==> src/rtl/coherence_control_if.sv <==
// Bus between two cores' icache/dcache pairs, the coherence controller and the RAM model.
// Handshake: a requester holds REN/WEN (and address/data) steady until its wait line is
// low for exactly one cycle; that cycle completes one word and is the only cycle loads are valid.
interface coherence_control_if #(
  parameter int CPUS   = 2,
  parameter int WORD_W = 32
);
  logic [CPUS-1:0]             iREN, iwait;
  logic [CPUS-1:0][WORD_W-1:0] iaddr, iload;
  logic [CPUS-1:0]             dREN, dWEN, dwait;
  logic [CPUS-1:0][WORD_W-1:0] daddr, dstore, dload;
  logic [CPUS-1:0]             cctrans, ccwrite, ccwait, ccinv;
  logic [CPUS-1:0][WORD_W-1:0] ccsnoopaddr;
  logic                        ramREN, ramWEN;
  logic [WORD_W-1:0]           ramaddr, ramstore, ramload;
  logic [1:0]                  ramstate;

  modport slave (
    input  iREN, iaddr, dREN, dWEN, daddr, dstore, cctrans, ccwrite, ramload, ramstate,
    output iwait, iload, dwait, dload, ccwait, ccinv, ccsnoopaddr,
           ramREN, ramWEN, ramaddr, ramstore
  );

  modport master (
    output iREN, iaddr, dREN, dWEN, daddr, dstore, cctrans, ccwrite, ramload, ramstate,
    input  iwait, iload, dwait, dload, ccwait, ccinv, ccsnoopaddr,
           ramREN, ramWEN, ramaddr, ramstore
  );
endinterface

==> src/rtl/coherence_control.sv <==
// Two-core coherence controller: arbitrates icache fetches, dcache writebacks and snooped
// dcache transactions onto a single RAM port, with cache-to-cache forwarding of dirty data.
module coherence_control #(
  parameter int CPUS   = 2,
  parameter int WORD_W = 32
) (
  input  logic               CLK,
  input  logic               nRST,
  coherence_control_if.slave ccif,
  output logic [2:0]         dbg_state
);

  typedef enum logic [2:0] {
    IDLE   = 3'd0,
    IFETCH = 3'd1,
    DWB    = 3'd2,
    SNOOP  = 3'd3,
    C2C    = 3'd4,
    MEMRD  = 3'd5
  } state_t;

  localparam logic [1:0] RAM_ACCESS = 2'b10;

  state_t state, next;
  logic   g, g_next;
  logic   d_rr, d_rr_next;
  logic   i_rr, i_rr_next;
  logic   s;
  logic   access;

  assign s         = ~g;
  assign access    = (ccif.ramstate == RAM_ACCESS);
  assign dbg_state = state;

  // Lone requester wins outright; on a tie the round-robin pointer decides.
  function automatic logic pick(input logic [CPUS-1:0] req, input logic ptr);
    if (&req) pick = ptr;
    else      pick = req[1];
  endfunction

  always_ff @(posedge CLK or negedge nRST) begin
    if (!nRST) begin
      state <= IDLE;
      g     <= 1'b0;
      d_rr  <= 1'b0;
      i_rr  <= 1'b0;
    end else begin
      state <= next;
      g     <= g_next;
      d_rr  <= d_rr_next;
      i_rr  <= i_rr_next;
    end
  end

  always_comb begin
    ccif.iwait       = '1;
    ccif.dwait       = '1;
    ccif.ccwait      = '0;
    ccif.ccinv       = '0;
    ccif.iload       = '0;
    ccif.dload       = '0;
    ccif.ccsnoopaddr = '0;
    ccif.ramREN      = 1'b0;
    ccif.ramWEN      = 1'b0;
    ccif.ramaddr     = '0;
    ccif.ramstore    = '0;
    next      = state;
    g_next    = g;
    d_rr_next = d_rr;
    i_rr_next = i_rr;

    case (state)
      IDLE: begin
        // Coherent traffic and writebacks share the d pointer; fetches use their own.
        if (|ccif.cctrans) begin
          g_next    = pick(ccif.cctrans, d_rr);
          d_rr_next = ~g_next;
          next      = SNOOP;
        end else if (|ccif.dWEN) begin
          g_next    = pick(ccif.dWEN, d_rr);
          d_rr_next = ~g_next;
          next      = DWB;
        end else if (|ccif.iREN) begin
          g_next    = pick(ccif.iREN, i_rr);
          i_rr_next = ~g_next;
          next      = IFETCH;
        end
      end

      IFETCH: begin
        ccif.ramREN  = 1'b1;
        ccif.ramaddr = ccif.iaddr[g];
        if (access) begin
          ccif.iwait[g] = 1'b0;
          ccif.iload[g] = ccif.ramload;
          next          = IDLE;
        end
      end

      DWB: begin
        ccif.ramWEN   = 1'b1;
        ccif.ramaddr  = ccif.daddr[g];
        ccif.ramstore = ccif.dstore[g];
        if (access) begin
          ccif.dwait[g] = 1'b0;
          next          = IDLE;
        end
      end

      SNOOP: begin
        ccif.ccwait[s]      = 1'b1;
        ccif.ccsnoopaddr[s] = ccif.daddr[g];
        ccif.ccinv[s]       = ccif.ccwrite[g];
        // The snooped core's cctrans here is only a response, never a new request.
        if (!ccif.cctrans[g])  next = IDLE;
        else if (ccif.dWEN[s]) next = C2C;
        else if (ccif.dREN[g]) next = MEMRD;
      end

      C2C: begin
        ccif.ccwait[s] = 1'b1;
        ccif.ramWEN    = 1'b1;
        ccif.ramaddr   = ccif.daddr[s];
        ccif.ramstore  = ccif.dstore[s];
        if (access) begin
          ccif.dwait[s] = 1'b0;
          ccif.dload[g] = ccif.dstore[s];
          if (ccif.dREN[g]) ccif.dwait[g] = 1'b0;
          next = SNOOP;
        end
      end

      MEMRD: begin
        ccif.ccwait[s] = 1'b1;
        ccif.ramREN    = 1'b1;
        ccif.ramaddr   = ccif.daddr[g];
        if (access) begin
          ccif.dwait[g] = 1'b0;
          ccif.dload[g] = ccif.ramload;
          next          = SNOOP;
        end
      end

      default: next = IDLE;
    endcase
  end

endmodule

==> src/flat_wrapper.sv <==
// flat-port wrapper written by rule: the top's interface ports become plain ports
module coherence_control_flat 
#(
  parameter int CPUS   = 2,
  parameter int WORD_W = 32
)
  (CLK, nRST, dbg_state, ccif_iREN, ccif_iaddr, ccif_dREN, ccif_dWEN, ccif_daddr, ccif_dstore, ccif_cctrans, ccif_ccwrite, ccif_ramload, ccif_ramstate, ccif_iwait, ccif_iload, ccif_dwait, ccif_dload, ccif_ccwait, ccif_ccinv, ccif_ccsnoopaddr, ccif_ramREN, ccif_ramWEN, ccif_ramaddr, ccif_ramstore);
  coherence_control_if #(.CPUS(CPUS), .WORD_W(WORD_W)) ccif_i ();
  input  logic CLK;
  input  logic nRST;
  output logic [2:0] dbg_state;
  input wire logic [$bits(ccif_i.iREN)-1:0] ccif_iREN;
  input wire logic [$bits(ccif_i.iaddr)-1:0] ccif_iaddr;
  input wire logic [$bits(ccif_i.dREN)-1:0] ccif_dREN;
  input wire logic [$bits(ccif_i.dWEN)-1:0] ccif_dWEN;
  input wire logic [$bits(ccif_i.daddr)-1:0] ccif_daddr;
  input wire logic [$bits(ccif_i.dstore)-1:0] ccif_dstore;
  input wire logic [$bits(ccif_i.cctrans)-1:0] ccif_cctrans;
  input wire logic [$bits(ccif_i.ccwrite)-1:0] ccif_ccwrite;
  input wire logic [$bits(ccif_i.ramload)-1:0] ccif_ramload;
  input wire logic [$bits(ccif_i.ramstate)-1:0] ccif_ramstate;
  output wire logic [$bits(ccif_i.iwait)-1:0] ccif_iwait;
  output wire logic [$bits(ccif_i.iload)-1:0] ccif_iload;
  output wire logic [$bits(ccif_i.dwait)-1:0] ccif_dwait;
  output wire logic [$bits(ccif_i.dload)-1:0] ccif_dload;
  output wire logic [$bits(ccif_i.ccwait)-1:0] ccif_ccwait;
  output wire logic [$bits(ccif_i.ccinv)-1:0] ccif_ccinv;
  output wire logic [$bits(ccif_i.ccsnoopaddr)-1:0] ccif_ccsnoopaddr;
  output wire logic [$bits(ccif_i.ramREN)-1:0] ccif_ramREN;
  output wire logic [$bits(ccif_i.ramWEN)-1:0] ccif_ramWEN;
  output wire logic [$bits(ccif_i.ramaddr)-1:0] ccif_ramaddr;
  output wire logic [$bits(ccif_i.ramstore)-1:0] ccif_ramstore;
  assign ccif_i.iREN = ccif_iREN;
  assign ccif_i.iaddr = ccif_iaddr;
  assign ccif_i.dREN = ccif_dREN;
  assign ccif_i.dWEN = ccif_dWEN;
  assign ccif_i.daddr = ccif_daddr;
  assign ccif_i.dstore = ccif_dstore;
  assign ccif_i.cctrans = ccif_cctrans;
  assign ccif_i.ccwrite = ccif_ccwrite;
  assign ccif_i.ramload = ccif_ramload;
  assign ccif_i.ramstate = ccif_ramstate;
  assign ccif_iwait = ccif_i.iwait;
  assign ccif_iload = ccif_i.iload;
  assign ccif_dwait = ccif_i.dwait;
  assign ccif_dload = ccif_i.dload;
  assign ccif_ccwait = ccif_i.ccwait;
  assign ccif_ccinv = ccif_i.ccinv;
  assign ccif_ccsnoopaddr = ccif_i.ccsnoopaddr;
  assign ccif_ramREN = ccif_i.ramREN;
  assign ccif_ramWEN = ccif_i.ramWEN;
  assign ccif_ramaddr = ccif_i.ramaddr;
  assign ccif_ramstore = ccif_i.ramstore;
  coherence_control #(.CPUS(CPUS), .WORD_W(WORD_W)) u_core (.CLK(CLK), .nRST(nRST), .ccif(ccif_i), .dbg_state(dbg_state));
endmodule
==> config.mk <==
export PLATFORM = ihp-sg13g2
export DESIGN_NAME = coherence_control_flat
export DESIGN_NICKNAME = d
export VERILOG_FILES = /design/src/rtl/coherence_control_if.sv /design/src/rtl/coherence_control.sv /design/src/flat_wrapper.sv
export SDC_FILE = /design/constraint.sdc
export NUM_CORES = 1
export LEC_CHECK = 0
export BUFFER_PORTS_ARGS = -buffer_cell sg13g2_buf_2
export CAP_MARGIN = 30
export CORE_MARGIN = 35
export CORE_UTILIZATION = 38
export CTS_CLUSTER_DIAMETER = 200
export DETAILED_ROUTE_END_ITERATION = 10
export HOLD_SLACK_MARGIN = 0.05
export PLACE_DENSITY = 0.88
export SLEW_MARGIN = 20
export SYNTH_ARGS = -nofsm -noshare
export SYNTH_HDL_FRONTEND = slang
export SYNTH_SLANG_ARGS = --single-unit
==> constraint.sdc <==
create_clock -name CLK -period 1.4 [get_ports CLK]
set_input_delay 0.42 -clock CLK [delete_from_list [all_inputs] [get_ports CLK]]
set_output_delay 0.42 -clock CLK [all_outputs]
set_load 0.02 [all_outputs]
* Yosys cells after proc, flatten, opt, wreduce, memory -nomap -nowiden *
Index checks and enable logic that the tools add are counted.

cells by class
  bitwise gates (word level) = 13
  reductions and logical operators = 21
  equality and inequality tests = 10
  $lt $le $gt $ge = 4
  muxes and demuxes = 68

operators by type and width
  kind                                                                    count
  32-bit two-way mux                                                      12
  64-bit two-way mux                                                      4
  64-bit AND                                                              3
  64-bit case mux with 2 select lines                                     1
  32-bit case mux with 3 select lines                                     1
  32-bit demux with 1-bit select                                          2
  32-bit case mux with 2 select lines                                     1
  1-bit two-way mux                                                       29
  3-bit two-way mux                                                       8
  2-bit OR reduction                                                      8
  2-bit two-way mux                                                       6
  3-bit case mux with 4 select lines                                      1
  2-bit AND reduction                                                     5
  4-bit AND reduction                                                     2
  3-bit by 2-bit equality test with 1-bit output (second input constant)  2
  3-bit equality test (second input constant)                             2
  1-bit inverter                                                          6
  2-bit AND                                                               2
  1-bit by 2-bit < comparator with 1-bit output (second input constant)   2
  2-bit by 1-bit != test with 1-bit output (second input constant)        2
  4-bit by 1-bit != test with 1-bit output (second input constant)        1
  4-bit != test (second input constant)                                   1
  2-bit inverter                                                          2
  2-bit case mux with 2 select lines                                      1
  other kinds (9)                                                         12

word-level totals
  output and inout port bits = 269
  bits in registers = 6
  word-level logic and storage cells = 120
  bits of input ports = 238

* Longest topological paths before layout *
Gate-level depths: netlist of the first run.

  depth in word-level cells = 10
  mapped depth = 7
  depth with buffers taken out = 4

* Worst setup path after synthesis of the first run *
Ideal clock, no wire load.

  kind = input port to output port
  start point = input port ccif_ramstate[0]
  end point = output port ccif_dload[33]
  arrival = 1.122 ns
  required time = 0.980 ns
  buffers on the path = 2
  path slack = -0.142 ns
  stages on the path = 6
  cells stage by stage = nand3b_1 -> buf_4 -> nor3_2 -> buf_8 -> and2_1 -> a21o_1

on the way
  word-level cells in the longest chain between the ends = 3
  elaborated cells on any way between the ends = 4
  classes of those cells = eq/ne (1); mux (3)

RTL lines
  item                                     RTL line                                            text
  start: declaration                       flat_wrapper.sv:21                                  input wire logic [$bits(ccif_i.ramstate)-1:0] ccif_ramstate;
  2-bit equality test (*)                  coherence_control.sv:32                             assign access = (ccif.ramstate == RAM_ACCESS);
  64-bit two-way mux (on tied branches)    coherence_control.sv:137, coherence_control.sv:125
  64-bit case mux with 2 select lines (*)  coherence_control.sv:72                             case (state)
  end: declaration                         flat_wrapper.sv:25                                  output wire logic [$bits(ccif_i.dload)-1:0] ccif_dload;

Mark *: on every way between the ends. The rest lies on a longest branch, timed or not.

* Worst setup path in the final report of the first run *
  start point = input port ccif_ramstate[0]
  end point = output port ccif_dload[57]

The elaborated chain is that of the path after synthesis.

==> reports/qor.yml, run 1 <==
critical_path_buf_inv_count: 5
setup_violations: 267
wl_metal2_um: 29300
worst_setup_path_start_kind: "input port"
cts_buffers: 3
die_y_um: 219
cts_tree: "done"
avgSynthCellArea_um2: 11.7
hold_path.class: "register to register"
area_growth_syn_to_layout_pct: 146
clk_pin_slew_ns: 0.02
final-hold-violation-count: 0
core-area_um2: 21400
vias: 11100
detail_route.wl_per_cell_um: 59.5
ios: 507
cpPeakStageDelay_ns: 0.15
clk_path_buf_depth: 2
die_area_um2: 47900
top_layer: "Metal5"
required_ns: 0.98
rows: 38
final_layout_size_suffix_gt1_share_pct: 59.0
yosysUniqueCellTypes: 30
multiInputGateArea_um2: 7310
path_class: "input port to primary output"
via_per_inst: 8.13
clock_latency_ns: 0.12
p_comb_share_pct: 95.3
slew_headroom_pct: 89.4
cp_slowest_cell: "a21o_1"
tns_ns: -76.59
ant_nets: 0
cts.root.buffer_cell: "buf_8"
synth_seq_cells: 6
rsz0062_at_grt: "true"
finalCritPeriodShare_pct: 132
overflow: 0
peakVddDrop_v: 0.0209
finalMaxSlewViolations: 0
status: "complete, but fails checks"
mostFrequentLayoutCells: "315 x buf_2, 277 x buf_8, 102 x and2_1, 99 x mux2_1, 67 x buf_16"
drc_errors: 0
fp.dieW_um: 219
crit_path_cell_trace: "buf_16 -> nand3b_1 -> buf_4 -> nor3_2 -> buf_8 -> buf_16 -> and2_1 -> a21o_1 -> buf_8"
p_seq_share_pct: 3.1
cts.sinks: 6
syn-num-nets: 958
p_clk_share_pct: 1.6
violations: "negative setup slack"
syn_area_um2: 8430
fin_crit_ns: 1.84
p_switching_mw: 6.65
dr_wl_metal4_um: 15000
cp_top_family: "buffers and inverters"
yosysSeqAreaShare_pct: 3.49
fin_ws_ns: -0.445
arrival_ns: 1.42
nFillCells: 218
cp_max_fo: 8
fmax_ghz: 0.542
tightest_slew_ns: 0.266
diodes: 0
hold_buffers: 0
power.density_nw_per_um2: 682
regArea_um2: 301
p_leak_nw: 486
drv_cap: 0
grt_start_max_net_pins: 9
cts_max_level: 1
finalInstanceArea_um2: 20800
mostFrequentLayoutCell: "buf_2"
start_util_pct: 39.4
intPower_mw: 7.51
drv_fanout: 0
ff2ff_setup_slack_ns: -0.03
gp_congestion: 0.714
whs_ns: 0.341
metal3WireLength_um: 35900
fin_worst_skew_ns: 0.00371
firstDrtPassIters: 6
yosysWarnings: 1
cp-end-kind: "primary output"
gr-usage-all-layers_pct: 18.0
final_nets: 1606
antenna_found_initial: 0
synthCells: 720
dp_hpwl_um: 47500
drt_iter0_drc: 2144
pre_cts_slack_ns: -0.507
wl_um: 81400
tap_cells: 0
grt_pass1_wl_um: 92400
io_buffers: 506
grt_pass1_vias: 9180
netSwitchingFraction_pct: 47.0
dpl_cell_area_um2: 14600
metrics by stage:
stage | utilization, % | power [mW] | std cells
5_1_grt | 97.2 | 14.4 | 1367
4_1_cts | 91.3 | 12.0 | 1357
3_5_place_dp | 68.4 | 9.06 | 1328
3_3_place_gp | 68.2 | 8.87 | 1324
2_1_floorplan | - | 5.41 | 720
6_report | 97.2 | 14.2 | 1367
per-layer routing:
| metal | vias to the layer above | global-route usage (%) |
|---|---|---|
| Metal1 | 3927 | - |
| Metal2 | 5248 | 39.6 |
| Metal3 | 1729 | 30.0 |
| Metal4 | 208 | 3.37 |
| Metal5 | - | 0.0577 |
final cells by class:
| type | count | share of cell area [%] |
|---|---|---|
| Inverter | 10 | 0.428 |
| Clock buffer | 4 | 0.376 |
| Timing Repair Buffer | 726 | 62.6 |
| Multi-Input combinational cell | 621 | 35.2 |
| Sequential cell | 6 | 1.45 |
worst register-to-register path: cells and delay by family (launching register included):
kind | cells | stage delay [ns]
buffers and inverters | 4 | 0.40
AO/OA/AOI/OAI | 2 | 0.39
multiplexers | 1 | 0.20
flip-flops | 1 | 0.19
AND/OR/NAND/NOR | 1 | 0.14
logic make-up after synthesis:
group                  count (synthesis)  synth area share (%)
AO/OA/AOI/OAI                        214                  30.1
buffers and inverters                 93                  13.2
flip-flops                             6                  3.49
multiplexers                          99                  21.3
AND/OR/NAND/NOR                      308                  31.8
final timing paths:
| kind | from | endpoint | cells past startpoint |
|---|---|---|---|
| worst max-delay path | ccif_ramstate[0] | ccif_dload[57] | 9 |
| worst min-delay path | u_core.d_rr | u_core.d_rr | 2 |
| worst max register to register | u_core.g | u_core.dbg_state[1] | 8 |
| worst min register to register | u_core.d_rr | u_core.d_rr | 2 |
| max in group asynchronous | nRST | u_core.dbg_state[0] | 1 |
| min in group asynchronous | nRST | u_core.g | 1 |
power groups by stage:
stage          clock network (mW)  logic (mW)  registers (mW)
6_report                    0.230        13.5           0.434
5_1_grt                     0.238        13.8           0.439
3_5_place_dp                    0        8.65           0.413
3_3_place_gp                    0        8.46           0.412
2_1_floorplan                   0        4.98           0.430
4_1_cts                     0.222        11.3           0.411
synth_stat cells:
| cell | count | share of area [%] |
|---|---|---|
| nor3_2 | 3 | 0.58 |
| mux2_1 | 99 | 21 |
| nor2_1 | 70 | 6.0 |
| or2_1 | 4 | 0.43 |
| a21o_1 | 33 | 5.0 |
| inv_1 | 10 | 0.65 |
| or4_1 | 1 | 0.17 |
| nand2_2 | 1 | 0.13 |
| a22oi_1 | 66 | 8.5 |
| a21oi_1 | 9 | 0.97 |
| buf_16 | 2 | 1.1 |
| and2_1 | 163 | 18 |
| nor2b_1 | 1 | 0.11 |
| nand2_1 | 36 | 3.1 |
| o21ai_1 | 40 | 4.3 |
| nand2b_1 | 6 | 0.65 |
| or3_1 | 4 | 0.60 |
| nand3b_1 | 3 | 0.45 |
| nor3_1 | 4 | 0.43 |
| buf_2 | 35 | 3.8 |
| nor2_2 | 7 | 0.90 |
| buf_8 | 16 | 4.5 |
| nor4_1 | 1 | 0.13 |
| nand2b_2 | 1 | 0.17 |
| buf_4 | 8 | 1.4 |
| dfrbpq_1 | 6 | 3.5 |
| a221oi_1 | 66 | 11 |
| nand3_1 | 2 | 0.22 |
| buf_1 | 22 | 1.9 |
| and3_1 | 1 | 0.15 |
timing repair:
action	in CTS	in global routing
setup buffers	29	19
resized for setup	380	151
hold endpoints to repair	0	0
setup endpoints to repair	265	267
pin swaps	140	67
flip-flops by register name (all words and copies together) (netlist names):
name and count:
u_core.i_rr 1, u_core.dbg_state 3, u_core.d_rr 1, u_core.g 1
Note: power is estimated with default switching activity, not from simulation.
==> run 2: changes to the inputs <==
CORE_ASPECT_RATIO = 0.6   (was not set)
==> run 2 against run 1 <==
  * The flow now stops in global routing
  * Synthesized cell count unchanged
  * Area after synthesis unchanged
==> reports/qor.yml, run 2 <==
status: "stopped before the end"
failing_step: "global routing"
error_line: "[ERROR DPL-0033] detailed placement checks failed during check placement."
pre_cts_slack_ns: -0.409  # +0.0979 ns
synth.most_common_cell: "and2_1"
syn_area_um2: 8430  # unchanged
ios: 507  # unchanged
synth_area_leaders: "mux2_1 21%, and2_1 18%, a221oi_1 11%, a22oi_1 8.5%, nor2_1 6.0%"
rows: 29  # -24%
ys_dominant_reg_cell: "dfrbpq_1"
start_util_pct: 40.0  # +0.61 points
clk_path_buf_depth: 2  # unchanged
cts_max_level: 1  # unchanged
endpoint_type: "primary output"
synthCells: 720  # unchanged
antenna_found_initial: 0
synth_seq_cells: 6  # unchanged
cts_buffers: 3  # unchanged
yosysSeqAreaShare_pct: 3.49  # unchanged
io_buffers: 506  # unchanged
yosysWarnings: 1  # unchanged
grt_start_max_net_pins: 9
syn-num-nets: 958  # unchanged
gp_congestion: 0.655  # -8.3%
die_y_um: 185  # -15%
cts.sinks: 6  # unchanged
avgSynthCellArea_um2: 11.7  # unchanged
postGrtWorstEndpoint: "ccif_dload[59]"
placed_cells: 1337  # +0.68%
synth_top_area_share_pct: 21.3  # unchanged
dp_hpwl_um: 47800  # +0.71%
yosysUniqueCellTypes: 30  # unchanged
cts.root.buffer_cell: "buf_8"
fp.dieW_um: 262  # +20%
yosysTopAreaCell: "mux2_1"
synth_common_cells: "163 x and2_1, 99 x mux2_1, 70 x nor2_1"
## run 2: cell counts after synthesis
No cell type changed its count.
## run 2: stage by stage
stage | hold WS, ns | setup TNS (ns) | area, um^2 | util (%)
CTS | 0.308 | -52.69 | 19200 | 91.2
global placement | 0.291 | -30.57 | 14800 | 70.5
detailed placement | 0.301 | -39.05 | 14900 | 70.6
floorplan | 0.276 | -4.24 | 8630 | -
## run 2: cells by family after synthesis
kind of cell / share of synthesized area, %
buffers and inverters: 13.2
DFF: 3.49
AOI/OAI and AO/OA: 30.1
and+or+nand+nor: 31.8
muxes: 21.3
## run 2: repair_timing
| action | in CTS |
|---|---|
| setup endpoints to repair | 263 |
| gates cloned | 0 |
| pin swaps | 114 |
| hold buffers | 0 |
| gates resized for setup | 342 |
| setup buffers | 41 |
==> run 3: changes to the inputs <==
CORE_ASPECT_RATIO = not set   (was 0.6)
CORE_UTILIZATION = 40   (was 38)
CTS_CLUSTER_DIAMETER = not set   (was 200)
HOLD_SLACK_MARGIN = not set   (was 0.05)
PLACE_DENSITY = not set   (was 0.88)
PLACE_DENSITY_LB_ADDON = 0.15   (was not set)
clock period = 1.82 ns   (was 1.4 ns; I/O delays follow)
==> run 3 against run 2 <==
  * The flow now finishes, with violations (negative setup slack)
==> reports/qor.yml, run 3 (same netlist as run 1, synthesis figures left out) <==
cp-startpoint: "ccif_ramstate[0]"
mostFrequentLayoutCell: "buf_2"
ff2ff_setup_slack_ns: 0.37
overflow: 0
cts_max_level: 1  # unchanged
cts.sinks: 6  # unchanged
pre_cts_slack_ns: -0.190  # +0.218 ns
clk_path_buf_depth: 2  # unchanged
cpPeakStageDelay_ns: 0.13
dp_hpwl_um: 45900  # -4.1%
status: "complete, but fails checks"
power.density_nw_per_um2: 472
gr-usage-all-layers_pct: 13.7
final_cells: 1328
required_ns: 1.27
diodes: 0
cp_slowest_cell: "buf_8"
ant_nets: 0
antenna_found_initial: 0
firstDrtPassIters: 5
setup_violations: 75
reg2reg_from: "u_core.g"
fp.dieW_um: 215  # -18%
drv_fanout: 0
grt_pass1_vias: 7659
fin_crit_ns: 1.97
area_growth_syn_to_layout_pct: 91.0
cp_common_cell: "buf_8"
rsz0062_at_grt: "true"
gp_congestion: 0.671  # +2.5%
die_area_um2: 46300
power_mw: 7.60
die_y_um: 215  # +16%
drt_iter0_drc: 838
mostFrequentLayoutCells: "455 x buf_2, 158 x and2_1, 131 x buf_8, 99 x mux2_1, 70 x buf_1"
final-hold-violation-count: 0
rows: 37  # +28%
crit_path_cell_trace: "buf_16 -> nand3b_1 -> buf_4 -> nor3_2 -> buf_8 -> buf_8 -> and2_1 -> a21o_1 -> buf_8"
vias: 8505
tns_ns: -7.11
final_nets: 1568
slew_headroom_pct: 91.3
fmax_ghz: 0.507
cp_top_family: "buffers and inverters"
cts_tree: "done"
largest_reg_flops: 3
worst_setup_path_start_kind: "input port"
cp-end-kind: "primary output"
min_from: "u_core.i_rr"
reg2reg_to: "u_core.dbg_state[1]"
wl_um: 56900
fin_worst_skew_ns: 0.000811
critical_path_buf_inv_count: 5
cts_buffers: 3  # unchanged
finalMaxSlewViolations: 0
min_path_cells: 1
grt_start_max_net_pins: 9
finalCritPeriodShare_pct: 108
whs_endpoint: "u_core.i_rr"
fin_ws_ns: -0.153
tightest_slew_ns: 0.218
whs_ns: 0.307
cts.root.buffer_cell: "buf_8"
drv_cap: 0
tap_cells: 0
core-area_um2: 20300
violations: "negative setup slack"
clk_pin_slew_ns: 0.02
path_class: "input port to primary output"
via_per_inst: 6.40
start_util_pct: 41.6  # +1.5 points
final_layout_size_suffix_gt1_share_pct: 48.7
detail_route.wl_per_cell_um: 42.8
peakVddDrop_v: 0.0112
p_leak_nw: 473
ios: 507  # unchanged
arrival_ns: 1.43
hold_path.class: "register to register"
cp.depth: 9
hold_buffers: 0  # unchanged
cp_max_fo: 8
ff2ff_path_depth: 8
drc_errors: 0
clock_latency_ns: 0.12
io_buffers: 506  # unchanged
nFillCells: 851
grt_pass1_wl_um: 67400
placed_cells: 1301  # -2.7%
==> run 3: per-layer routing <==
| metal | wire, um | global-route usage [%] |
|---|---|---|
| Metal2 | 27900 | 32.3 |
| Metal3 | 25300 | 23.0 |
| Metal4 | 3610 | 0.341 |
| Metal5 | 3 | 0 |
==> run 3: how the worst max path moves through the flow <==
stage / endpoint
floorplan: ccif_dload[33]
global placement: ccif_dload[55]
detailed placement: ccif_dload[53]
CTS: ccif_dload[53]
global route: ccif_dload[60]
finish: ccif_dload[60]
==> run 3: where the power goes <==
group | total [mW] | internal [mW] | switching, mW
logic | 7.12 | 3.40 | 3.72
registers | 0.322 | 0.276 | 0.0459
clock network | 0.159 | 0.121 | 0.0382
total | 7.60 | 3.79 | 3.80
==> run 3: layout make-up <==
class                      instances  area (um^2)  area share, %
clock buffer                       3         70.8          0.440
inverter                          10         54.4          0.338
multi-input combinational        621         7050           43.8
sequential                         6          301           1.87
timing repair buffer             688         8630           53.6
==> run 3: through the flow <==
stage	area (um^2)	util, %
finish	16100	79.4
CTS	14300	70.7
detailed placement	13600	67.1
global placement	13600	67.1
global route	16100	79.4
floorplan	8430	-
==> run 3: worst reg2reg max path: stages (launching register included) <==
cell and delay (ns):
dfrbpq_2 0.21, buf_8 0.10, buf_1 0.12, buf_1 0.18
buf_1 0.17, nand2_1 0.07, a21oi_1 0.13, a21o_1 0.17
mux2_1 0.17
==> run 3: what timing repair did <==
item | in CTS | in global routing
gates resized for setup | 61 | 166
setup endpoints to repair | 157 | 210
pin swaps | 11 | 43
setup buffers | 7 | 19
cloned | 0 | 0
==> run 4: changes to the inputs <==
CORE_UTILIZATION = 42   (was 40)
==> run 4 against run 3 <==
  * Global-route usage rose by 0.63 points
  * Combinational power fell by 5.9%
  * First-iteration DRC count rose by 15%
  * Sequential cell count did not move
  * Non-clock buffer count did not move
  * Die area fell by 3.2%
  * The run still ends with negative setup slack unresolved
  * Largest cell class unchanged
  * Sequential share of layout area rose by 0.060 points
  * Critical endpoint unchanged
  * Fmax fell by 1.5%
  * Utilization rose by 1.5 points
  * Clock power barely moved
==> reports/qor.yml, run 4 (same netlist as run 1, synthesis figures left out) <==
diodes: 0  # unchanged
power.density_nw_per_um2: 461  # -2.4%
largest_reg_flops: 3  # unchanged
cts.sinks: 6  # unchanged
drt_iter0_drc: 961  # +15%
pre_cts_slack_ns: -0.197  # -0.00660 ns
cp_slowest_cell: "buf_8"
rows: 36  # -2.7%
drc_errors: 0  # unchanged
rsz0062_at_grt: "true"
final_layout_size_suffix_gt1_share_pct: 48.3  # -0.38 points
ff2ff_path_depth: 8  # unchanged
mostFrequentLayoutCells: "463 x buf_2, 149 x and2_1, 116 x buf_8, 99 x mux2_1, 84 x buf_1"
cp_max_fo: 8  # unchanged
hold_path.class: "register to register"
reg2reg_from: "u_core.dbg_state[0]"
clock_latency_ns: 0.12  # about the same
gr-usage-all-layers_pct: 14.3  # +0.63 points
min_from: "u_core.d_rr"
antenna_found_initial: 0  # unchanged
tightest_slew_ns: 0.224  # +0.00590 ns
cts_tree: "done"
ios: 507  # unchanged
dp_hpwl_um: 44800  # -2.4%
firstDrtPassIters: 7  # +2
setup_violations: 80  # +6.7%
crit_path_cell_trace: "buf_8 -> nand3b_1 -> buf_4 -> nor3_2 -> buf_8 -> buf_1 -> and2_1 -> a21o_1 -> buf_8"
reg2reg_to: "u_core.dbg_state[1]"
final_nets: 1568  # unchanged
drv_cap: 0  # unchanged
clk_path_buf_depth: 2  # unchanged
fmax_ghz: 0.499  # -1.5%
die_area_um2: 44800  # -3.2%
cts.root.buffer_cell: "buf_8"
vias: 8934  # +5.0%
peakVddDrop_v: 0.0108  # -3.5%
via_per_inst: 6.73  # +5.0%
status: "complete, but fails checks"
finalMaxSlewViolations: 0  # unchanged
cpPeakStageDelay_ns: 0.13  # about the same
cp-end-kind: "primary output"
mostFrequentLayoutCell: "buf_2"
arrival_ns: 1.46  # +0.03 ns
fin_crit_ns: 2.00  # +0.0299 ns
final-hold-violation-count: 0  # unchanged
tap_cells: 0  # unchanged
fin_ws_ns: -0.183  # -0.0299 ns
required_ns: 1.27  # about the same
path_class: "input port to primary output"
ff2ff_setup_slack_ns: 0.45  # +0.08 ns
core-area_um2: 19300  # -5.0%
gp_congestion: 0.655  # -2.5%
ant_nets: 0  # unchanged
finalCritPeriodShare_pct: 110  # +1.6 points
cp_common_cell: "buf_8"
finalInstanceArea_um2: 15600  # -3.1%
die_y_um: 212  # -1.6%
worst_setup_path_start_kind: "input port"
drv_fanout: 0  # unchanged
overflow: 0  # unchanged
clk_pin_slew_ns: 0.02  # about the same
area_growth_syn_to_layout_pct: 85.1
slew_headroom_pct: 91.1  # -0.24 points
p_leak_nw: 436  # -7.8%
violations: "negative setup slack"
fin_worst_skew_ns: 0.000102  # -0.000709 ns
io_buffers: 506  # unchanged
wl_um: 58400  # +2.6%
dpl_cell_area_um2: 13600  # +0.17%
detail_route.wl_per_cell_um: 44.0  # +2.6%
min_path_cells: 2  # +1
power_mw: 7.18  # -5.4%
nFillCells: 749  # -12%
grt_start_max_net_pins: 9  # unchanged
cts_max_level: 1  # unchanged
grt_pass1_vias: 7667  # +0.10%
fp.dieW_um: 212  # -1.6%
cts_buffers: 3  # unchanged
whs_endpoint: "u_core.d_rr"
grt_pass1_wl_um: 69300  # +2.8%
start_util_pct: 43.7  # +2.2 points
run 4: worst max-delay path by stage:
stage	from	to	cells past startpoint
3_5_place_dp	ccif_ramstate[0]	ccif_dload[32]	8
4_1_cts	ccif_ramstate[0]	ccif_dload[62]	9
3_3_place_gp	ccif_ramstate[0]	ccif_dload[37]	8
2_1_floorplan	ccif_ramstate[0]	ccif_dload[33]	6
5_1_grt	ccif_ramstate[0]	ccif_dload[60]	9
6_report	ccif_ramstate[0]	ccif_dload[60]	9
run 4: metal layers:
metal	vias up	wire length (um)	GRT usage [%]
Metal1	3841	-	-
Metal2	4279	27300	35.0
Metal3	787	25300	23.2
Metal4	27	5660	0.288
Metal5	-	172	0
run 4: cell type report:
cell class / instances / area [um^2] / area share [%]
inverters: 10 / 67.1 / 0.430
flip-flops and latches: 6 / 301 / 1.93
multi-input cells: 621 / 7060 / 45.3
repair buffers: 688 / 8100 / 51.9
clock buffers: 3 / 70.8 / 0.454
run 4: critical path, delay by kind of cell:
| kind | cells | cell delay [ns] |
|---|---|---|
| compound gates | 1 | 0.11 |
| simple gates | 3 | 0.29 |
| buf+inv | 5 | 0.49 |
run 4: per-stage QoR:
stage | hold slack, ns | instances | util (%) | TNS [ns]
after floorplan | 0.276 | 720 | - | 0
after CTS | 0.308 | 1322 | 75.8 | -4.58
after global placement | 0.298 | 1310 | 70.7 | -6.49
after global routing | 0.319 | 1328 | 80.9 | -12.31
final | 0.307 | 1328 | 80.9 | -7.35
after detailed placement | 0.299 | 1310 | 70.7 | -8.37
run 4: repair_timing:
item / CTS / global route
resized for setup: 71 / 113
setup endpoints to repair: 139 / 206
pin swaps: 13 / 18
hold buffers: 0 / 0
setup buffers: 9 / 7
run 4: power breakdown:
part,internal (mW),switching [mW]
sequential,0.277,0.0460
clock,0.121,0.0387
combinational,3.01,3.69
